Note: the PDK is modified. The flow below ran on ASAP7 with modified .lib files, in which the cells' delays, pin capacitances and power were randomly rescaled. The results are therefore not those of the original ASAP7. The other PDK files (.lef, .gds, wire RC) are unchanged.

<file path="config.mk">
export PLATFORM = asap7
export DESIGN_NAME = mux_channel_scheduler_flat
export DESIGN_NICKNAME = d
export VERILOG_FILES = /design/src/rtl/mux_channel_scheduler_pkg.sv /design/src/rtl/mux_channel_scheduler_if.sv /design/src/rtl/mux_channel_scheduler_rr_pick4.sv /design/src/rtl/mux_channel_scheduler.sv /design/src/flat_wrapper.sv
export SDC_FILE = /design/constraint.sdc
export NUM_CORES = 1
export LEC_CHECK = 0
export ABC_AREA = 0
export BC_NLDM_LIB_FILES = /design/modified/asap7sc7p5t_AO_RVT_FF_nldm_211120.lib /design/modified/asap7sc7p5t_INVBUF_RVT_FF_nldm_220122.lib /design/modified/asap7sc7p5t_OA_RVT_FF_nldm_211120.lib /design/modified/asap7sc7p5t_SIMPLE_RVT_FF_nldm_211120.lib /design/modified/asap7sc7p5t_SEQ_RVT_FF_nldm_220123.lib
export BUFFER_PORTS_ARGS = -buffer_cell BUFx4_ASAP7_75t_R
export CAP_MARGIN = 10
export CORE_MARGIN = 0.5
export CORE_UTILIZATION = 48
export CORNER = BC
export CTS_CLUSTER_DIAMETER = 25
export DETAILED_ROUTE_END_ITERATION = 16
export PLACE_DENSITY = 0.73
export SYNTH_ARGS = -nofsm -noshare
export SYNTH_HDL_FRONTEND = slang
export SYNTH_SLANG_ARGS = --single-unit
export TNS_END_PERCENT = 50
</file>
<file path="constraint.sdc">
# times in ps, capacitances in fF
create_clock -name clk -period 580 [get_ports clk]
set_clock_uncertainty 15 [all_clocks]
set_input_delay 58 -clock clk [delete_from_list [all_inputs] [get_ports clk]]
set_output_delay 58 -clock clk [all_outputs]
set_load 1 [all_outputs]
</file>
<file path="src/rtl/mux_channel_scheduler_pkg.sv">
// Shared types and encodings for the MUX/DEMUX channel scheduler.
package mux_sched_pkg;

  typedef enum logic [1:0] {
    IDLE  = 2'd0,
    GRANT = 2'd1,
    GUARD = 2'd2
  } state_e;

  localparam int NUM_SRC = 4;

  localparam logic [1:0] SEL_A = 2'b00;
  localparam logic [1:0] SEL_B = 2'b01;
  localparam logic [1:0] SEL_C = 2'b10;
  localparam logic [1:0] SEL_D = 2'b11;

  localparam logic [1:0] DEST_W = 2'b00;
  localparam logic [1:0] DEST_X = 2'b01;
  localparam logic [1:0] DEST_Y = 2'b10;
  localparam logic [1:0] DEST_Z = 2'b11;

  // Two-bit destination field belonging to source idx.
  function automatic logic [1:0] dest_of(input logic [7:0] dest, input logic [1:0] idx);
    return dest[{idx, 1'b0} +: 2];
  endfunction

  function automatic logic [3:0] onehot4(input logic [1:0] idx);
    return 4'b0001 << idx;
  endfunction

endpackage

</file>
<file path="src/rtl/mux_channel_scheduler_if.sv">
// Request/steering bundle between the requesters, the scheduler and the MUX/DEMUX pair.
interface mux_channel_scheduler_if;
  logic [3:0] req;
  logic [7:0] dest;
  logic [3:0] grant;
  logic [1:0] mux_sel;
  logic       mux_en;
  logic [1:0] demux_sel;
  logic       demux_en;
  logic       busy;

  modport master (
    output req, dest,
    input  grant, mux_sel, mux_en, demux_sel, demux_en, busy
  );

  modport slave (
    input  req, dest,
    output grant, mux_sel, mux_en, demux_sel, demux_en, busy
  );
endinterface

</file>
<file path="src/rtl/mux_channel_scheduler_rr_pick4.sv">
// Combinational round-robin picker: first set request at or after ptr, wrapping 3->0.
module rr_pick4
  import mux_sched_pkg::*;
(
  input  logic [3:0] req,
  input  logic [1:0] ptr,
  output logic       valid,
  output logic [1:0] idx
);

  logic [1:0] pos;

  // Scan from the farthest offset back to ptr so the nearest request wins.
  always_comb begin
    valid = 1'b0;
    idx   = ptr;
    pos   = ptr;
    for (int k = NUM_SRC - 1; k >= 0; k--) begin
      pos = ptr + 2'(k);
      if (req[pos]) begin
        valid = 1'b1;
        idx   = pos;
      end
    end
  end

endmodule

</file>
<file path="src/rtl/mux_channel_scheduler.sv">
// Round-robin owner of a shared 4:1 MUX -> channel -> 1:4 DEMUX path.
//
//   state | meaning
//   IDLE  | no owner, all outputs low, waiting for any request
//   GRANT | owner driving the path, one beat per cycle
//   GUARD | single dead cycle with enables low between owners
module mux_channel_scheduler
  import mux_sched_pkg::*;
#(
  parameter int MAX_BURST = 4
) (
  input  logic                    clk,
  input  logic                    reset,
  mux_channel_scheduler_if.slave  bus
);

  localparam int BW = $clog2(MAX_BURST + 1);

  state_e          state_q, state_d;
  logic [1:0]      ptr_q, ptr_d;
  logic [BW-1:0]   beat_cnt_q, beat_cnt_d;
  logic [3:0]      grant_q, grant_d;
  logic [1:0]      mux_sel_q, mux_sel_d;
  logic [1:0]      demux_sel_q, demux_sel_d;
  logic            en_q, en_d;
  logic            busy_q, busy_d;

  logic            pick_valid;
  logic [1:0]      pick_idx;

  // ptr_q is already advanced on GUARD entry, so one picker serves IDLE and GUARD.
  rr_pick4 u_pick (
    .req   (bus.req),
    .ptr   (ptr_q),
    .valid (pick_valid),
    .idx   (pick_idx)
  );

  // Next-state and next-output computation.
  always_comb begin
    state_d     = state_q;
    ptr_d       = ptr_q;
    beat_cnt_d  = beat_cnt_q;
    grant_d     = grant_q;
    mux_sel_d   = mux_sel_q;
    demux_sel_d = demux_sel_q;
    en_d        = en_q;

    unique case (state_q)
      IDLE, GUARD: begin
        if (pick_valid) begin
          state_d     = GRANT;
          grant_d     = onehot4(pick_idx);
          mux_sel_d   = pick_idx;
          demux_sel_d = dest_of(bus.dest, pick_idx);
          en_d        = 1'b1;
          beat_cnt_d  = BW'(1);
        end else begin
          state_d     = IDLE;
          grant_d     = 4'b0000;
          mux_sel_d   = SEL_A;
          demux_sel_d = DEST_W;
          en_d        = 1'b0;
          beat_cnt_d  = '0;
        end
      end
      GRANT: begin
        // Selects hold through GUARD so the path never glitches between sources.
        if (!bus.req[mux_sel_q] || (beat_cnt_q == BW'(MAX_BURST))) begin
          state_d    = GUARD;
          grant_d    = 4'b0000;
          en_d       = 1'b0;
          ptr_d      = mux_sel_q + 2'd1;
          beat_cnt_d = '0;
        end else begin
          beat_cnt_d = beat_cnt_q + BW'(1);
        end
      end
      default: begin
        state_d = IDLE;
      end
    endcase

    busy_d = (state_d != IDLE);
  end

  // State and output registers with synchronous reset.
  always_ff @(posedge clk) begin
    if (reset) begin
      state_q     <= IDLE;
      ptr_q       <= 2'd0;
      beat_cnt_q  <= '0;
      grant_q     <= 4'b0000;
      mux_sel_q   <= SEL_A;
      demux_sel_q <= DEST_W;
      en_q        <= 1'b0;
      busy_q      <= 1'b0;
    end else begin
      state_q     <= state_d;
      ptr_q       <= ptr_d;
      beat_cnt_q  <= beat_cnt_d;
      grant_q     <= grant_d;
      mux_sel_q   <= mux_sel_d;
      demux_sel_q <= demux_sel_d;
      en_q        <= en_d;
      busy_q      <= busy_d;
    end
  end

  assign bus.grant     = grant_q;
  assign bus.mux_sel   = mux_sel_q;
  assign bus.mux_en    = en_q;
  assign bus.demux_sel = demux_sel_q;
  assign bus.demux_en  = en_q;
  assign bus.busy      = busy_q;

endmodule
</file>
<file path="src/flat_wrapper.sv">
// flat-port wrapper written by rule: the top's interface ports become plain ports
module mux_channel_scheduler_flat import mux_sched_pkg::*;
#(
  parameter int MAX_BURST = 4
)
  (clk, reset, bus_req, bus_dest, bus_grant, bus_mux_sel, bus_mux_en, bus_demux_sel, bus_demux_en, bus_busy);
  mux_channel_scheduler_if bus_i ();
  input  logic clk;
  input  logic reset;
  input wire logic [$bits(bus_i.req)-1:0] bus_req;
  input wire logic [$bits(bus_i.dest)-1:0] bus_dest;
  output wire logic [$bits(bus_i.grant)-1:0] bus_grant;
  output wire logic [$bits(bus_i.mux_sel)-1:0] bus_mux_sel;
  output wire logic [$bits(bus_i.mux_en)-1:0] bus_mux_en;
  output wire logic [$bits(bus_i.demux_sel)-1:0] bus_demux_sel;
  output wire logic [$bits(bus_i.demux_en)-1:0] bus_demux_en;
  output wire logic [$bits(bus_i.busy)-1:0] bus_busy;
  assign bus_i.req = bus_req;
  assign bus_i.dest = bus_dest;
  assign bus_grant = bus_i.grant;
  assign bus_mux_sel = bus_i.mux_sel;
  assign bus_mux_en = bus_i.mux_en;
  assign bus_demux_sel = bus_i.demux_sel;
  assign bus_demux_en = bus_i.demux_en;
  assign bus_busy = bus_i.busy;
  mux_channel_scheduler #(.MAX_BURST(MAX_BURST)) u_core (.clk(clk), .reset(reset), .bus(bus_i));
endmodule
</file>
<file path="asap7_excerpts/config.mk">
# Excerpt of asap7/config.mk
# A value set with ?= is a default, which the design's own settings replace.
export DONT_USE_CELLS          = *x1p*_ASAP7* *xp*_ASAP7*
export DONT_USE_CELLS          += SDF* ICG*
export IO_PLACER_H             ?= M4
export IO_PLACER_V             ?= M5
export PLACE_DENSITY ?= 0.60
export MIN_ROUTING_LAYER       ?= M2
export MIN_CLK_ROUTING_LAYER   ?= M4
export MAX_ROUTING_LAYER       ?= M7
</file>
<file path="asap7_excerpts/tech.lef">
# Excerpt of asap7/lef/asap7_tech_1x_201209.lef
LAYER M2
  TYPE ROUTING ;
  DIRECTION HORIZONTAL ;
  WIDTH 0.018 ;
  PITCH 0.045 0.036 ;
END M2
LAYER M3
  TYPE ROUTING ;
  DIRECTION VERTICAL ;
  PITCH 0.036 ;
  WIDTH 0.018 ;
END M3
LAYER M4
  TYPE ROUTING ;
  DIRECTION HORIZONTAL ;
  PITCH 0.048 ;
  WIDTH 0.024 ;
END M4
LAYER M5
  TYPE ROUTING ;
  DIRECTION VERTICAL ;
  PITCH 0.048 ;
  WIDTH 0.024 ;
END M5
LAYER M6
  TYPE ROUTING ;
  DIRECTION HORIZONTAL ;
  PITCH 0.064 ;
  WIDTH 0.032 ;
END M6
LAYER M7
  TYPE ROUTING ;
  DIRECTION VERTICAL ;
  PITCH 0.064 ;
  WIDTH 0.032 ;
  TYPE ROUTING ;
  DIRECTION VERTICAL ;
END M7
# Excerpt of asap7/lef/asap7sc7p5t_28_R_1x_220121a.lef
SITE asap7sc7p5t
  CLASS CORE ;
  SIZE 0.054 BY 0.270 ;
END asap7sc7p5t
</file>
<file path="asap7_excerpts/setRC.tcl">
# Excerpt of asap7/setRC.tcl
# kohm/um and fF/um, for estimates until the routed wires are extracted.
set_layer_rc -layer M2 -resistance 4.62311E-02 -capacitance 1.84542E-01
set_layer_rc -layer M3 -resistance 3.63251E-02 -capacitance 1.53955E-01
set_layer_rc -layer M4 -resistance 2.03083E-02 -capacitance 1.89434E-01
set_layer_rc -layer M5 -resistance 1.93005E-02 -capacitance 1.71593E-01
set_layer_rc -layer M6 -resistance 1.18619E-02 -capacitance 1.76146E-01
set_layer_rc -layer M7 -resistance 1.25311E-02 -capacitance 1.47030E-01
set_wire_rc -signal -resistance 3.23151E-02 -capacitance 1.73323E-01
set_wire_rc -clock -resistance 5.13971E-02 -capacitance 1.44549E-01
</file>
<file path="asap7_excerpts/modified/cells.lib">
/* modified .lib: these are not the original PDK's values */
/* Excerpt of the modified library that the flow read. It holds, for a selection of cell families,
   the type with the most total area after synthesis of the first run. It also covers part of the
   worst setup path after synthesis of the first run. Some of that path's arcs have their delay
   table, with only the index points near the path's slews and loads. Of an arc's conditions, only
   those that set its delay on the path are kept. The other tables are samples, cut to their first
   index points. Units and nominal conditions, the same in each file, are given once. Other cells,
   attributes and tables are omitted. */
/* /design/modified/asap7sc7p5t_AO_RVT_FF_nldm_211120.lib (modified) */
library (asap7sc7p5t_AO_RVT_FF_nldm_211120) {
  delay_model : table_lookup;
  capacitive_load_unit (1,ff);
  leakage_power_unit : "1pW";
  time_unit : "1ps";
  voltage_unit : "1V";
  nom_voltage : 0.77;
  lu_table_template (delay_template_7x7_x1) {
    variable_1 : input_net_transition;
    variable_2 : total_output_net_capacitance;
  }
  cell (AO32x1_ASAP7_75t_R) {
    area : 0.11664;
    leakage_power () {
      value : 168.583;
    }
    pin (Y) {
      direction : output;
      function : "(A1 * A2 * A3) + (B1 * B2)";
      timing () {
        related_pin : "A1";
        timing_sense : positive_unate;
        timing_type : combinational;
        cell_rise (delay_template_7x7_x1) {
          index_1 ("5, 10, 20");
          index_2 ("0.72, 1.44, 2.88");
          values ( \
            "20.0769, 23.281, 28.7391", \
            "21.6981, 24.8951, 30.3626", \
            "24.9573, 28.1488, 33.6249" \
          );
        }
      }
    }
    pin (A1) {
      direction : input;
      capacitance : 0.539255;
    }
    pin (A2) {
      direction : input;
      capacitance : 0.455645;
    }
    pin (A3) {
      direction : input;
      capacitance : 0.501925;
    }
    pin (B1) {
      direction : input;
      capacitance : 0.471332;
    }
    pin (B2) {
      direction : input;
      capacitance : 0.429796;
    }
  }
}
/* /design/modified/asap7sc7p5t_INVBUF_RVT_FF_nldm_220122.lib (modified) */
library (asap7sc7p5t_INVBUF_RVT_FF_nldm_211120) {
  lu_table_template (delay_template_7x7_x1) {
    variable_1 : input_net_transition;
    variable_2 : total_output_net_capacitance;
  }
  power_lut_template (power_template_7x7_x1) {
    variable_1 : input_transition_time;
    variable_2 : total_output_net_capacitance;
  }
  cell (BUFx10_ASAP7_75t_R) {
    area : 0.20412;
    leakage_power () {
      value : 1013.71;
    }
    pin (Y) {
      direction : output;
      function : "A";
      timing () {
        related_pin : "A";
        timing_sense : positive_unate;
        timing_type : combinational;
        cell_rise (delay_template_7x7_x1) {
          index_1 ("5, 10");
          index_2 ("5.76, 11.52");
          values ( \
            "20.6549, 23.7221", \
            "22.7401, 25.8037" \
          );
        }
      }
    }
    pin (A) {
      direction : input;
      capacitance : 1.36211;
    }
  }
  cell (INVx1_ASAP7_75t_R) {
    area : 0.04374;
    leakage_power () {
      value : 93.9347;
    }
    pin (Y) {
      direction : output;
      function : "!A";
      internal_power () {
        related_pin : "A";
        rise_power (power_template_7x7_x1) {
          index_1 ("5, 10");
          index_2 ("0.72, 1.44, 2.88");
          values ( \
            "0.182653, 0.188116, 0.192598", \
            "0.175864, 0.179152, 0.182479" \
          );
        }
      }
    }
    pin (A) {
      direction : input;
      capacitance : 0.615344;
    }
  }
  cell (INVx6_ASAP7_75t_R) {
    area : 0.11664;
    pin (Y) {
      direction : output;
      function : "!A";
      timing () {
        related_pin : "A";
        timing_sense : negative_unate;
        timing_type : combinational;
        cell_fall (delay_template_7x7_x1) {
          index_1 ("40, 80, 160");
          index_2 ("5.76, 11.52, 23.04");
          values ( \
            "18.8702, 27.0631, 39.5568", \
            "23.4574, 34.3726, 51.1535", \
            "28.6061, 43.1287, 65.5669" \
          );
        }
      }
    }
    pin (A) {
      direction : input;
      capacitance : 3.47988;
    }
  }
}
/* /design/modified/asap7sc7p5t_OA_RVT_FF_nldm_211120.lib (modified) */
library (asap7sc7p5t_OA_RVT_FF_nldm_211120) {
  lu_table_template (delay_template_7x7_x1) {
    variable_1 : input_net_transition;
    variable_2 : total_output_net_capacitance;
  }
  cell (OA211x2_ASAP7_75t_R) {
    area : 0.11664;
    leakage_power () {
      value : 164.805;
    }
    pin (Y) {
      direction : output;
      function : "(A1 * B * C) + (A2 * B * C)";
      timing () {
        related_pin : "C";
        timing_sense : positive_unate;
        timing_type : combinational;
        when : "(A1 * A2 * B)";
        cell_fall (delay_template_7x7_x1) {
          index_1 ("10, 20, 40");
          index_2 ("1.44, 2.88");
          values ( \
            "30.1041, 33.1677", \
            "33.5489, 36.6176", \
            "40.9983, 44.0691" \
          );
        }
      }
    }
    pin (A1) {
      direction : input;
      capacitance : 0.541166;
    }
    pin (A2) {
      direction : input;
      capacitance : 0.570419;
    }
    pin (B) {
      direction : input;
      capacitance : 0.437017;
    }
    pin (C) {
      direction : input;
      capacitance : 0.447261;
    }
  }
}
/* /design/modified/asap7sc7p5t_SIMPLE_RVT_FF_nldm_211120.lib (modified) */
library (asap7sc7p5t_SIMPLE_RVT_FF_nldm_250407) {
  lu_table_template (delay_template_7x7) {
    variable_1 : input_net_transition;
    variable_2 : total_output_net_capacitance;
  }
  power_lut_template (power_template_7x7) {
    variable_1 : input_transition_time;
    variable_2 : total_output_net_capacitance;
  }
  cell (AND3x1_ASAP7_75t_R) {
    area : 0.08748;
    cell_leakage_power : 168.944;
    leakage_power () {
      value : 168.944;
    }
    pin (Y) {
      direction : output;
      function : "(A * B * C)";
    }
    pin (A) {
      direction : input;
      capacitance : 0.744787;
    }
    pin (B) {
      direction : input;
      capacitance : 0.69819;
    }
    pin (C) {
      direction : input;
      capacitance : 0.735775;
    }
  }
  cell (AND3x2_ASAP7_75t_R) {
    area : 0.10206;
    pin (Y) {
      direction : output;
      function : "(A * B * C)";
      timing () {
        related_pin : "C";
        timing_sense : positive_unate;
        timing_type : combinational;
        cell_rise (delay_template_7x7) {
          index_1 ("5, 10, 20, 40");
          index_2 ("1.44, 2.88, 5.76");
          values ( \
            "30.2463, 34.4971, 41.5426", \
            "31.2569, 35.5017, 42.5511", \
            "33.1094, 37.3563, 44.3938", \
            "36.0273, 40.3563, 47.5172" \
          );
        }
      }
    }
    pin (A) {
      direction : input;
      capacitance : 0.745704;
    }
    pin (B) {
      direction : input;
      capacitance : 0.698062;
    }
    pin (C) {
      direction : input;
      capacitance : 0.735891;
    }
  }
  cell (NAND2x1_ASAP7_75t_R) {
    area : 0.08748;
    cell_leakage_power : 187.669;
    leakage_power () {
      value : 187.669;
    }
    pin (Y) {
      direction : output;
      function : "(!A) + (!B)";
      timing () {
        related_pin : "B";
        timing_sense : negative_unate;
        timing_type : combinational;
        cell_rise (delay_template_7x7) {
          index_1 ("10, 20");
          index_2 ("0.72, 1.44");
          values ( \
            "7.80387, 9.91639", \
            "10.0462, 12.84" \
          );
        }
      }
      internal_power () {
        related_pin : "B";
        rise_power (power_template_7x7) {
          index_1 ("5, 10, 20");
          index_2 ("0.72, 1.44, 2.88");
          values ( \
            "0.523164, 0.571987, 0.61666", \
            "0.477156, 0.519516, 0.568786", \
            "0.460891, 0.486232, 0.520229" \
          );
        }
      }
    }
    pin (A) {
      direction : input;
      capacitance : 1.18688;
    }
    pin (B) {
      direction : input;
      capacitance : 1.1886;
    }
  }
  cell (NOR2x1_ASAP7_75t_R) {
    area : 0.08748;
    cell_leakage_power : 95.4156;
    leakage_power () {
      value : 95.4156;
    }
    pin (Y) {
      direction : output;
      function : "(!A * !B)";
      timing () {
        related_pin : "A";
        timing_sense : negative_unate;
        timing_type : combinational;
        cell_rise (delay_template_7x7) {
          index_1 ("5, 10, 20");
          index_2 ("0.72, 1.44");
          values ( \
            "8.44325, 10.794", \
            "9.95984, 12.3856", \
            "11.9137, 14.8059" \
          );
        }
      }
    }
    pin (A) {
      direction : input;
      capacitance : 1.19838;
    }
    pin (B) {
      direction : input;
      capacitance : 1.21461;
    }
  }
  cell (OR3x1_ASAP7_75t_R) {
    area : 0.08748;
    cell_leakage_power : 106.298;
    leakage_power () {
      value : 106.298;
    }
    pin (Y) {
      direction : output;
      function : "(A) + (B) + (C)";
    }
    pin (A) {
      direction : input;
      capacitance : 0.823656;
    }
    pin (B) {
      direction : input;
      capacitance : 0.772616;
    }
    pin (C) {
      direction : input;
      capacitance : 0.814298;
    }
  }
  cell (OR3x2_ASAP7_75t_R) {
    area : 0.10206;
    pin (Y) {
      direction : output;
      function : "(A) + (B) + (C)";
      timing () {
        related_pin : "A";
        timing_sense : positive_unate;
        timing_type : combinational;
        cell_fall (delay_template_7x7) {
          index_1 ("10, 20, 40");
          index_2 ("1.44, 2.88, 5.76, 11.52");
          values ( \
            "30.6639, 34.3907, 40.4442, 50.5972", \
            "34.3127, 38.0315, 44.0753, 54.2176", \
            "41.3254, 45.1149, 51.1777, 61.3245" \
          );
        }
      }
    }
    pin (A) {
      direction : input;
      capacitance : 0.824759;
    }
    pin (B) {
      direction : input;
      capacitance : 0.772549;
    }
    pin (C) {
      direction : input;
      capacitance : 0.810694;
    }
  }
  cell (XNOR2x2_ASAP7_75t_R) {
    area : 0.16038;
    cell_leakage_power : 409.067;
    leakage_power () {
      value : 409.067;
    }
    pin (Y) {
      direction : output;
      function : "(A * B) + (!A * !B)";
      timing () {
        related_pin : "A";
        timing_sense : non_unate;
        timing_type : combinational;
        cell_rise (delay_template_7x7) {
          index_1 ("5, 10, 20");
          index_2 ("1.44, 2.88");
          values ( \
            "33.1765, 36.8043", \
            "35.0251, 38.6616", \
            "38.2606, 41.8925" \
          );
        }
      }
    }
    pin (A) {
      direction : input;
      capacitance : 1.03895;
    }
    pin (B) {
      direction : input;
      capacitance : 0.973766;
    }
  }
}
/* /design/modified/asap7sc7p5t_SEQ_RVT_FF_nldm_220123.lib (modified) */
library (asap7sc7p5t_SEQ_RVT_FF_nldm_220123) {
  lu_table_template (delay_template_7x7) {
    variable_1 : input_net_transition;
    variable_2 : total_output_net_capacitance;
  }
  power_lut_template (passive_power_template_7x1) {
    variable_1 : input_transition_time;
  }
  cell (DFFHQNx1_ASAP7_75t_R) {
    area : 0.2916;
    leakage_power () {
      value : 230.568;
    }
    pin (QN) {
      direction : output;
      function : "IQN";
      timing () {
        related_pin : "CLK";
        timing_sense : non_unate;
        timing_type : rising_edge;
        cell_rise (delay_template_7x7) {
          index_1 ("5, 10, 20");
          index_2 ("1.44, 2.88, 5.76");
          values ( \
            "38.1988, 43.8089, 53.199", \
            "39.7779, 45.3944, 54.8056", \
            "42.4618, 48.0708, 57.4625" \
          );
        }
      }
    }
    pin (CLK) {
      direction : input;
      capacitance : 0.584651;
      internal_power () {
        when : "(!D * !QN)";
        fall_power (passive_power_template_7x1) {
          index_1 ("5, 10, 20");
          values ( \
            "1.27009, 1.25984, 1.25072" \
          );
        }
      }
    }
    pin (D) {
      direction : input;
      capacitance : 0.695912;
    }
    ff (IQN,IQNN) {
      clocked_on : "CLK";
      next_state : "!D";
    }
  }
}
</file>
Results with the modified .lib:
After elaboration in Yosys (flattened, before gate mapping). Cells that the tools add are included.

Add/sub/neg operators: 5. Shift-type cells: 2. Reductions and logical operators: 8. Mux-type cells: 32. Equal/unequal tests: 4. Order comparisons: 5.

Operators by type and width (number): $lt 2x3->1 const B (5); $mux 2 (7); $mux 1 (13); $bmux 1 s2 (5); $mux 4 (2); $pmux 4 s2 (1); $shiftx 8x4->2 (1); $pmux 3 s2 (1); $add 2x1->2 const B (2); $add 2x2->2 const B (2); $pmux 2 s2 (1); $reduce_and 2->1 (2); $reduce_bool 2->1 (2); $shl 1x2->4 const A (1); $add 3x1->3 const B (1); $eq 3x3->1 const B (1); $mux 3 (1); $eq 2x1->1 const B (1); $eq 2x2->1 const B (1); $logic_not 2->1 (1); $ne 2x1->1 const B (1); $pmux 1 s2 (1); $reduce_or 2->1 (1); $logic_not 1->1 (1); $logic_or 1x1->1 (1).

Bits in registers: 17. Bits of input ports: 14. Word-level logic and storage cells: 64. Output and inout bits: 11.

Longest topological paths before layout. Gate-level depths: netlist of the first run.

Depth in word-level cells: 10. Mapped depth: 7. Gate-level depth less buffers: 6.

Hierarchy. A second synthesis of the first run with hierarchy kept.

Cell total of the unflattened synthesis: 137. Area, all modules: 16.242 um^2.

By module, submodules not included: mux_channel_scheduler (cells an instance 119, seq. area each 4.957 um^2, instances 1, area an instance 14.449 um^2); rr_pick4 (cells an instance 18, seq. area each 0.000 um^2, instances 1, area an instance 1.793 um^2).

Worst setup path before layout of the first run. Ideal clock, no wire load.

Path type: reg2reg. From: reg u_core.mux_sel_q[0], in the netlist u_core.bus.mux_sel[0]. To: reg u_core.beat_cnt_q[2]. Period minus slack after synthesis: 253.7 ps. Library setup time: 15.1 ps. Stages on the path, launching flop included: 7. Arrival: 223.6 ps. Setup slack: 326.3 ps. Buffers on the path: 0. Data required time: 549.9 ps. Cell sequence: DFFHQNx1 INVx6 OA211x2 OR3x2 OR5x1 NAND2x1 AND3x2.

Word-level cells in the longest chain between the ends: 6.

RTL lines: from (decl) (line mux_channel_scheduler.sv:23) `logic [1:0] mux_sel_q, mux_sel_d;`; from (signal assigned) (line mux_channel_scheduler.sv:103) `mux_sel_q <= mux_sel_d;`; $bmux 1 s2 (line mux_channel_scheduler.sv:69) `if (!bus.req[mux_sel_q] || (beat_cnt_q == BW'(MAX_BURST))) begin`; $mux 1 (not written as such) (line mux_channel_scheduler.sv:69); $logic_not 1->1 (line mux_channel_scheduler.sv:69); $logic_or 1x1->1 (line mux_channel_scheduler.sv:69); $mux 3 (line mux_channel_scheduler.sv:69); $pmux 3 s2 (line mux_channel_scheduler.sv:49) `unique case (state_q)`; to (signal assigned) (line mux_channel_scheduler.sv:101) `beat_cnt_q <= beat_cnt_d;`; to (decl) (line mux_channel_scheduler.sv:21) `logic [BW-1:0] beat_cnt_q, beat_cnt_d;`.

No other way between the ends. The select of a mux whose other input is x is not followed. A chain may end at the register's enable or synchronous reset.

Final worst setup path of the first run. Ends and elaborated chain as after synthesis.

The excerpt's cells in the synthesized netlist of the first run.
Cells by type: DFFHQNx1 (number 17, total area 4.957 um^2); INVx1 (number 22, total area 0.962 um^2); NAND2x1 (number 10, total area 0.875 um^2); OA211x2 (number 6, total area 0.700 um^2); AND3x1 (number 6, total area 0.525 um^2); NOR2x1 (number 6, total area 0.525 um^2); AO32x1 (number 4, total area 0.467 um^2); OR3x1 (number 4, total area 0.350 um^2); AND3x2 (number 3, total area 0.306 um^2); BUFx10 (number 1, total area 0.204 um^2); OR3x2 (number 2, total area 0.204 um^2); XNOR2x2 (number 1, total area 0.160 um^2); INVx6 (number 1, total area 0.117 um^2); other types (17) (number 35, total area 3.966 um^2); all cells (number 118, total area 14.318 um^2).

Slew, load and delay along the worst setup path after synthesis of the first run. Ideal clock, no wire load.

Path type: reg2reg. Clock arrival at the launching flip-flop: 0.0 ps.

Arcs: DFFHQNx1 (arc CLK -> QN, transitions rise -> rise, input transition 0.0 ps, output load 5.56 fF, cell delay 51.0 ps, output arrival 51.0 ps); INVx6 (arc A -> Y, transitions rise -> fall, input transition 42.1 ps, output load 2.59 fF, cell delay 14.5 ps, output arrival 65.5 ps); OA211x2 (arc C -> Y, transitions fall -> fall, input transition 18.7 ps, output load 2.79 fF, cell delay 36.0 ps, output arrival 101.4 ps); OR3x2 (arc A -> Y, transitions fall -> fall, input transition 15.4 ps, output load 3.21 fF, cell delay 37.1 ps, output arrival 138.5 ps); OR5x1 (arc E -> Y, transitions fall -> fall, input transition 18.9 ps, output load 1.19 fF, cell delay 45.7 ps, output arrival 184.2 ps); NAND2x1 (arc B -> Y, transitions fall -> rise, input transition 18.2 ps, output load 0.74 fF, cell delay 9.7 ps, output arrival 193.9 ps); AND3x2 (arc C -> Y, transitions rise -> rise, input transition 13.7 ps, output load 0.70 fF, cell delay 29.7 ps, output arrival 223.6 ps).

Arrival: 223.6 ps. Data required time: 549.9 ps. Setup slack: 326.3 ps.

Results with the modified .lib:
==> results of run 1 <==
power by group:
part           internal, mW  total (mW)  switching, mW
sequential           0.0876      0.0926        0.00499
clock               0.00964      0.0270         0.0174
combinational        0.0310      0.0485         0.0175
total                 0.128       0.168         0.0398
cell type report:
cell class | count | area, sq um
clock buffer | 3 | 0.219
clock inverter | 1 | 0.102
fill | 149 | 11.6
inverter | 23 | 1.08
multi-input combinational | 73 | 7.63
sequential | 17 | 4.96
tap | 40 | 1.17
timing repair buffer | 24 | 2.45
layer usage:
metal	track usage [%]	routed length (um)
M7	0	0
M4	2.41	19
M6	0	0
M2	15.5	86
M3	15.1	112
M5	1.85	7
path summary, 6_finish.rpt:
check,startpoint,to,depth (start not counted)
setup reg to reg,u_core.bus.mux_sel[0]$_SDFFE_PP0P_,u_core.beat_cnt_q[2]$_SDFFE_PP0P_,6
hold / removal,reset,u_core.state_q[0]$_SDFF_PP0_,2
hold reg to reg,u_core.beat_cnt_q[0]$_SDFFE_PP0P_,u_core.beat_cnt_q[0]$_SDFFE_PP0P_,1
setup / recovery,u_core.bus.mux_sel[0]$_SDFFE_PP0P_,u_core.beat_cnt_q[2]$_SDFFE_PP0P_,6
worst reg2reg max path, stage delays in order (launching register included):
cell and delay (ps):
DFFHQNx1 61, INVx6 16, OA211x2 37, OR3x2 38, OR5x1 46, NAND2x1 10
AND3x2 30
state kept, by name, indices dropped and copies added, names as in the netlist:
signal and cells:
u_core.bus.demux_sel 2, u_core.beat_cnt_q 3, u_core.bus.busy 1, u_core.bus.grant 4
u_core.state_q 2, u_core.ptr_q 2, u_core.bus.demux_en 1, u_core.bus.mux_sel 2
logic make-up after synthesis:
logic type	after synthesis	synth area share, %
flip-flops	17	34.6
AND/OR/NAND/NOR	40	25.5
AO/OA/AOI/OAI	32	26.7
buffers and inverters	28	12.1
XOR/XNOR	1	1.12
layout by cell type, fill, tap and decap left out, drive strengths merged:
| cell | Yosys | routed |
|---|---|---|
| BUF | 5 | 27 |
| INV | 23 | 24 |
| DFFHQN | 17 | 17 |
| NAND2 | 10 | 10 |
| AND3 | 9 | 9 |
| OA211 | 6 | 6 |
| NOR2 | 6 | 6 |
| OR3 | 6 | 6 |
| AND2 | 5 | 5 |
| AO21 | 5 | 5 |
| AOI21 | 4 | 4 |
| AO32 | 4 | 4 |
| OA21 | 4 | 4 |
| AOI211 | 2 | 2 |
| OR4 | 2 | 2 |
| AO22 | 2 | 2 |
| AO221 | 2 | 2 |
| AOI22 | 1 | 1 |
| OAI22 | 1 | 1 |
| OA22 | 1 | 1 |
| AND4 | 1 | 1 |
| OR5 | 1 | 1 |
| XNOR2 | 1 | 1 |
per-stage QoR:
stage | hold slack [ps] | util, % | cell area (sq um) | std cells | total power [mW]
floorplan | 35.2 | - | 14.3 | 118 | 0.134
global placement | 38.3 | 59.3 | 17.3 | 177 | 0.144
detailed placement | 38.5 | 59.3 | 17.3 | 177 | 0.144
CTS | 15.5 | 60.4 | 17.6 | 181 | 0.169
global route | 14.7 | 60.4 | 17.6 | 181 | 0.172
finish | 15.4 | 60.4 | 17.6 | 181 | 0.168
==> flow_summary.toml, run 1 <==
[synth]
synth-seq-cells = 17
yosysWarnings = 1
yosysTopAreaCell = "DFFHQNx1"
async_reset_ff_share_pct = 0
yosysUniqueCellTypes = 30
synthTopCellsByArea = "DFFHQNx1 (35%), INVx1 (6.7%), NAND2x1 (6.1%)"
synth.most_common_cell = "INVx1"
syn_area_sq_um = 14.3
yosysSeqAreaShare_pct = 34.6
synth_top_area_share_pct = 34.6
synth_nets = 132
ys.flop_type = "DFFHQNx1"
syn_inst = 118
synthTopCellsByCount = "INVx1 (22), DFFHQNx1 (17), NAND2x1 (10)"
avgSynthCellArea_sq_um = 0.121

[routing]
drc = 0
drtIter0Drc = 43
vias = 1085
drt_first_pass_iters = 2
drt-vias-per-instance = 5.99
drt_wl_total_um = 225
drtAntennaViolNets = 0
wl_per_cell_um = 1.24

[clock_network]
clk_latency_ps = 49
cts_buffer_depth = 2
ctsHoldBuffers = 0
cts_max_level = 1
cts_root_buf = "BUFx2"
cts_tree = "done"
cts_inserted_buffers = 3
post-cts-setup-buffers = 0
clk_pin_slew_ps = 37
clock_sinks = 17
cts-resized-gates = 0

[worst_setup_path]
end_kind = "register"
critical_path_class = "reg -> reg"
cpPeakStageDelay_ps = 61
start_kind = "register"
cpMaxStageDelayCell = "DFFHQNx1"
path_max_fanout = 4
path_buf_inv = 1
cp.required_ps = 606
critical-path-top-delay-family = "simple AND/OR/NAND/NOR gates"
crit_chain = "INVx6, OA211x2, OR3x2, OR5x1, NAND2x1, AND3x2"
arrival_ps = 288
regToRegSetupSlack_ps = 319

[place]
pre_cts_slack_ps = 298
port_buffers = 24
dpl.hpwl_um = 184
gp_congestion = 0.490

[die]
die_x_um = 6.46
start_util_pct = 49.1
fp.dieArea_sq_um = 41.7
core_area_sq_um = 29.2
die_h_um = 6.46
ioPinCount = 25
rows = 20

[cells_and_area]
area_growth_pct = 22.9
drive_gt1_share_pct = 36.2
n_antenna_cell = 0
fin_nets = 156

[timing]
layout_setup_ws_ps = 319
final_hold_viol_count = 0
setup_viol = 0
setup-tns-final_ps = 0
finalCritPeriodShare_pct = 45.1
layout_min_cycle_time_ps = 261
fmax_mhz = 3830
maxSlewViolCount = 0
tightestPinTransition_ps = 79.2
slew_headroom_pct = 75.2
rsz0062_at_grt = "no"

[power]
pwr_density_cell_nw_per_um2 = 9550
vdd_drop_max_v = 0.00426
p_leak_nw = 21.4

[hold_path]
hold_class = "in -> reg"

[grt]
grt.total_usage_pct = 7.13
grt_pass1_wl_um = 392
grt_max_degree = 13
grt_pass1_vias = 1004
gr-total-overflow = 0

[job]
drv_cap = 0

[run_status]
outcome = "finished, final reports clean"
(Power assumes the default switching activity.)
==> run 2: changes to the inputs <==
--- a/config.mk
+++ b/config.mk
@@ -14,7 +14,7 @@
 export CORNER = BC
 export CTS_CLUSTER_DIAMETER = 25
 export DETAILED_ROUTE_END_ITERATION = 16
-export PLACE_DENSITY = 0.73
+export PLACE_DENSITY = 0.76
 export SYNTH_ARGS = -nofsm -noshare
 export SYNTH_HDL_FRONTEND = slang
 export SYNTH_SLANG_ARGS = --single-unit
==> constraint.sdc (replaced) <==
# times in ps, capacitances in fF
create_clock -name clk -period 240 [get_ports clk]
set_clock_uncertainty 15 [all_clocks]
set_input_delay 24 -clock clk [delete_from_list [all_inputs] [get_ports clk]]
set_output_delay 24 -clock clk [all_outputs]
set_load 1 [all_outputs]
Results with the modified .lib:
==> flow_summary.toml, run 2 (synthesis gave the netlist of run 1 again) <==
[timing]
fmax_mhz = 4170
tightestPinTransition_ps = 65.0
slew_headroom_pct = 79.7
final_hold_viol_count = 0
maxSlewViolCount = 0
setup_viol = 1
hold_slack_ps = 5.96
layout_min_cycle_time_ps = 240
finalCritPeriodShare_pct = 100
setup-tns-final_ps = -0.00652
rsz0062_at_grt = "yes"
layout_setup_ws_ps = -0.00652

[grt]
grt_pass1_vias = 1129
grt.total_usage_pct = 7.82
grt_pass1_wl_um = 432
gr-total-overflow = 0
grt_max_degree = 11

[routing]
drt_wl_total_um = 239
wl_m2_um = 89
drt-vias-per-instance = 5.80
vias = 1143
wl_m4_um = 17
dr_wl_m3_um = 121
wl_per_cell_um = 1.21
drc = 0
drtAntennaViolNets = 0
drtIter0Drc = 25
drt_first_pass_iters = 2

[clock_network]
post-cts-setup-buffers = 0
cts_buffer_depth = 2
clock_sinks = 17
cts-resized-gates = 0
cts_tree = "done"
clk_pin_slew_ps = 35
clk_latency_ps = 48
cts_max_level = 1
cts_inserted_buffers = 3
cts_root_buf = "BUFx2"

[place]
pre_cts_slack_ps = 3.16
dpl_cell_area_sq_um = 18.4
port_buffers = 24
gp_congestion = 0.499
dpl.hpwl_um = 196

[worst_setup_path]
endpoint = "u_core.beat_cnt_q[2]$_SDFFE_PP0P_"
r2r_end = "u_core.beat_cnt_q[2]$_SDFFE_PP0P_"
end_kind = "register"
start_kind = "register"
arrival_ps = 263
crit_chain = "INVx6, OA211x2, OR3x2, OR5x1, NAND2x1, AND3x2"
path_max_fanout = 4
timing.rr.start = "u_core.bus.mux_sel[0]$_SDFFE_PP0P_"
cpMaxStageDelayCell = "DFFHQNx2"
cpPeakStageDelay_ps = 56
reg2regPathDepth = 6
critical_path_class = "reg -> reg"
regToRegSetupSlack_ps = -0.007
cp.required_ps = 263
startpoint = "u_core.bus.mux_sel[0]$_SDFFE_PP0P_"

[cells_and_area]
postLayoutCoreUtil_pct = 65.0
drive_gt1_share_pct = 43.3
largest_register_ffs = 4
fin_nets = 172
n_antenna_cell = 0
final_common_cell = "BUFx4"
area_growth_pct = 32.3
stdcell_area_sq_um = 18.9
final_cell_mix = "BUFx4 (24), INVx1 (22), DFFHQNx1 (16), BUFx3 (13), NAND2x1 (10)"

[power]
p_leak_nw = 25.2
pwr_density_cell_nw_per_um2 = 21900
vdd_drop_max_v = 0.00991

[run_status]
outcome = "finished with violations"
violations = "setup timing"

[hold_path]
hold_class = "in -> reg"

[die]
start_util_pct = 49.1
fp.dieArea_sq_um = 41.7
ioPinCount = 25
rows = 20
core_area_sq_um = 29.2
die_x_um = 6.46
die_h_um = 6.46

[job]
drv_cap = 0
run 2: changes by cell type in the layout (fill, tap and decap cells not counted):
cell | before | now
BUFx2 | 3 | 6
BUFx3 | 0 | 13
DFFHQNx1 | 17 | 16
DFFHQNx2 | 0 | 1
INVx3 | 0 | 1
INVx5 | 1 | 0
run 2: worst max-delay path: cells and delay by family, from the launching register on:
family | cells | cell delay (ps)
buffers and inverters | 1 | 11
and+or+nand+nor | 4 | 117
AOI/OAI and AO/OA | 1 | 30
DFF | 1 | 56
run 2: timing repair:
action                                 CTS  global route
setup endpoints to repair                0             1
endpoints found under the hold margin    4             0
hold buffers                             3             0
run 2: worst min-delay path by stage:
stage | startpoint | endpoint | slack (ps) | cells past startpoint
after floorplan | reset | u_core.state_q[0]$_SDFF_PP0_ | 22 | 2
after global placement | reset | u_core.state_q[0]$_SDFF_PP0_ | 36 | 2
after detailed placement | reset | u_core.state_q[0]$_SDFF_PP0_ | 36 | 2
after CTS | bus_dest[0] | u_core.bus.demux_sel[0]$_SDFFE_PP0P_ | 6 | 3
after global routing | bus_dest[0] | u_core.bus.demux_sel[0]$_SDFFE_PP0P_ | 6 | 3
final | bus_dest[0] | u_core.bus.demux_sel[0]$_SDFFE_PP0P_ | 6 | 3
run 2: metal layers:
metal	share of wire, %	GRT usage, %	vias to the layer above
M1	-	-	484
M3	51	16.7	46
M4	7.1	2.51	19
M5	4.6	2.88	0
M6	0	0	0
M7	0	0	-
M2	37	16.1	594
run 2: layout make-up:
class,count,area [sq um]
fillers,165,10.2
inverters,23,1.08
repair buffers,40,3.81
clock buffers,3,0.219
flip-flops and latches,17,4.97
multi-input cells,73,7.63
clock inverters,1,0.0729
well taps,40,1.17
run 2: metrics by stage:
stage                     total power [mW]  cells
after floorplan                      0.325    118
after global placement               0.358    190
after detailed placement             0.359    190
after CTS                            0.416    197
after global routing                 0.422    197
final                                0.414    197
run 2: report_power, final:
group / total [mW] / internal, mW / switching [mW]
registers: 0.221 / 0.212 / 0.00896
clock network: 0.0613 / 0.0215 / 0.0398
logic: 0.132 / 0.0842 / 0.0478
total: 0.414 / 0.318 / 0.0965
==> run 3: changes to the inputs <==
--- a/config.mk
+++ b/config.mk
@@ -9,6 +9,7 @@
 export BC_NLDM_LIB_FILES = /design/modified/asap7sc7p5t_AO_RVT_FF_nldm_211120.lib /design/modified/asap7sc7p5t_INVBUF_RVT_FF_nldm_220122.lib /design/modified/asap7sc7p5t_OA_RVT_FF_nldm_211120.lib /design/modified/asap7sc7p5t_SIMPLE_RVT_FF_nldm_211120.lib /design/modified/asap7sc7p5t_SEQ_RVT_FF_nldm_220123.lib
 export BUFFER_PORTS_ARGS = -buffer_cell BUFx4_ASAP7_75t_R
 export CAP_MARGIN = 10
+export CORE_ASPECT_RATIO = 0.6
 export CORE_MARGIN = 0.5
 export CORE_UTILIZATION = 48
 export CORNER = BC
@@ -18,4 +19,4 @@
 export SYNTH_ARGS = -nofsm -noshare
 export SYNTH_HDL_FRONTEND = slang
 export SYNTH_SLANG_ARGS = --single-unit
-export TNS_END_PERCENT = 50
+export TNS_END_PERCENT = 5
Results with the modified .lib:
==> flow_summary.toml, run 3 (synthesis gave the netlist of run 1 again) <==
[run_status]
outcome = "finished, final reports clean"

[cells_and_area]
multiInputGateArea_sq_um = 7.63
final_common_cell = "BUFx4"
n_antenna_cell = 0
drive_gt1_share_pct = 42.9
postLayoutCoreUtil_pct = 65.8
fillers = 150
fin_nets = 171
final_cell_mix = "BUFx4 (24), INVx1 (22), DFFHQNx1 (16), BUFx3 (13), NAND2x1 (10)"
area_growth_pct = 29.7
regArea_sq_um = 4.97
largest_register_ffs = 4

[timing]
hold_slack_ps = 1.27
setup_viol = 0
finalCritPeriodShare_pct = 99.5
fmax_mhz = 4190
layout_min_cycle_time_ps = 239
final_hold_viol_count = 0
setup-tns-final_ps = 0
maxSlewViolCount = 0
rsz0062_at_grt = "yes"
layout_setup_ws_ps = 1.27
tightestPinTransition_ps = 67.3
slew_headroom_pct = 79.0

[place]
dpl.hpwl_um = 211
gp_congestion = 0.477
pre_cts_slack_ps = 2.66
port_buffers = 24

[routing]
wl_per_cell_um = 1.38
dr_wl_m3_um = 116
drc = 0
wl_m4_um = 23
wl_m2_um = 107
drt_first_pass_iters = 3
drtAntennaViolNets = 0
vias = 1154
drt_wl_total_um = 257
drtIter0Drc = 32
drt-vias-per-instance = 6.20

[clock_network]
cts_root_buf = "BUFx2"
cts_buffer_depth = 2
cts-resized-gates = 0
clock_sinks = 17
cts_inserted_buffers = 3
post-cts-setup-buffers = 0
cts_tree = "done"
clk_latency_ps = 47
clk_pin_slew_ps = 32
cts_max_level = 1

[hold_path]
hold_start = "reset"
min_delay_worst_endpoint = "u_core.beat_cnt_q[0]$_SDFFE_PP0P_"
hold_class = "in -> reg"
holdPathStages = 3

[die]
die_h_um = 5.23
ioPinCount = 25
fp.dieArea_sq_um = 42.1
die_x_um = 8.05
rows = 15
start_util_pct = 50.8
core_area_sq_um = 28.2

[worst_setup_path]
reg2regPathDepth = 6
timing.rr.start = "u_core.bus.mux_sel[0]$_SDFFE_PP0P_"
cpPeakStageDelay_ps = 55
cp.required_ps = 262
path_buf_inv = 1
arrival_ps = 261
regToRegSetupSlack_ps = 1
r2r_end = "u_core.beat_cnt_q[2]$_SDFFE_PP0P_"
cpMaxStageDelayCell = "DFFHQNx2"
critical_path_class = "reg -> reg"
start_kind = "register"
path_max_fanout = 4
crit_chain = "INVx6, OA211x2, OR3x2, OR5x1, NAND2x1, AND3x2"
critical-path-top-delay-family = "simple AND/OR/NAND/NOR gates"
end_kind = "register"

[job]
drv_cap = 0

[grt]
grt.total_usage_pct = 8.15
grt_pass1_wl_um = 434
grt_pass1_vias = 1086
gr-total-overflow = 0
grt_max_degree = 11

[power]
p_leak_nw = 25.1
pwr_density_cell_nw_per_um2 = 22300
vdd_drop_max_v = 0.00389
[run 3: worst max-delay path by stage]
stage               cells past startpoint                                   end  slack [ps]                               start
floorplan                               7     u_core.beat_cnt_q[2]$_SDFFE_PP0P_          -3  u_core.bus.mux_sel[1]$_SDFFE_PP0P_
global placement                        7     u_core.beat_cnt_q[2]$_SDFFE_PP0P_           5                          bus_req[3]
detailed placement                      7  u_core.bus.demux_sel[0]$_SDFFE_PP0P_           3                          bus_req[1]
CTS                                     6     u_core.beat_cnt_q[2]$_SDFFE_PP0P_         0.7  u_core.bus.mux_sel[0]$_SDFFE_PP0P_
global route                            6     u_core.beat_cnt_q[2]$_SDFFE_PP0P_          -3  u_core.bus.mux_sel[0]$_SDFFE_PP0P_
finish                                  6     u_core.beat_cnt_q[2]$_SDFFE_PP0P_           1  u_core.bus.mux_sel[0]$_SDFFE_PP0P_
[run 3: worst register-to-register path, stage delays in order (launching register included)]
cell	delay (ps)
DFFHQNx2	55
INVx6	12
OA211x2	30
OR3x2	38
OR5x1	40
NAND2x1	10
AND3x2	30
[run 3: layout make-up]
cell class              instances  area share [%]
clock buffers                   4            1.57
inverters                      23            5.81
multi-input cells              73            41.1
flip-flops and latches         17            26.8
well taps                      30            4.71
repair buffers                 39            20.1
[run 3: metrics by stage]
stage | std cells | cell area (sq um) | total power [mW]
after floorplan | 118 | 14.4 | 0.325
after global placement | 180 | 18.1 | 0.359
after detailed placement | 180 | 18.1 | 0.360
after CTS | 186 | 18.6 | 0.416
after global routing | 186 | 18.6 | 0.424
final | 186 | 18.6 | 0.414
[run 3: what timing repair did]
item	in CTS	in global routing
endpoints found under the hold margin	4	0
setup endpoints to repair	0	1
hold buffers	2	0
[run 3: power breakdown]
part,internal (mW),total [mW],switching (mW)
registers,0.212,0.220,0.00848
logic,0.0841,0.133,0.0492
clock network,0.0242,0.0605,0.0363
[run 3: metal layers]
layer | up-vias | global-route usage (%) | part of all wire (%)
M1 | 482 | - | -
M2 | 587 | 18.3 | 42
M3 | 69 | 15.4 | 45
M4 | 16 | 4.28 | 8.9
M5 | 0 | 1.83 | 3.5
M6 | 0 | 0 | 0
M7 | - | 0 | 0
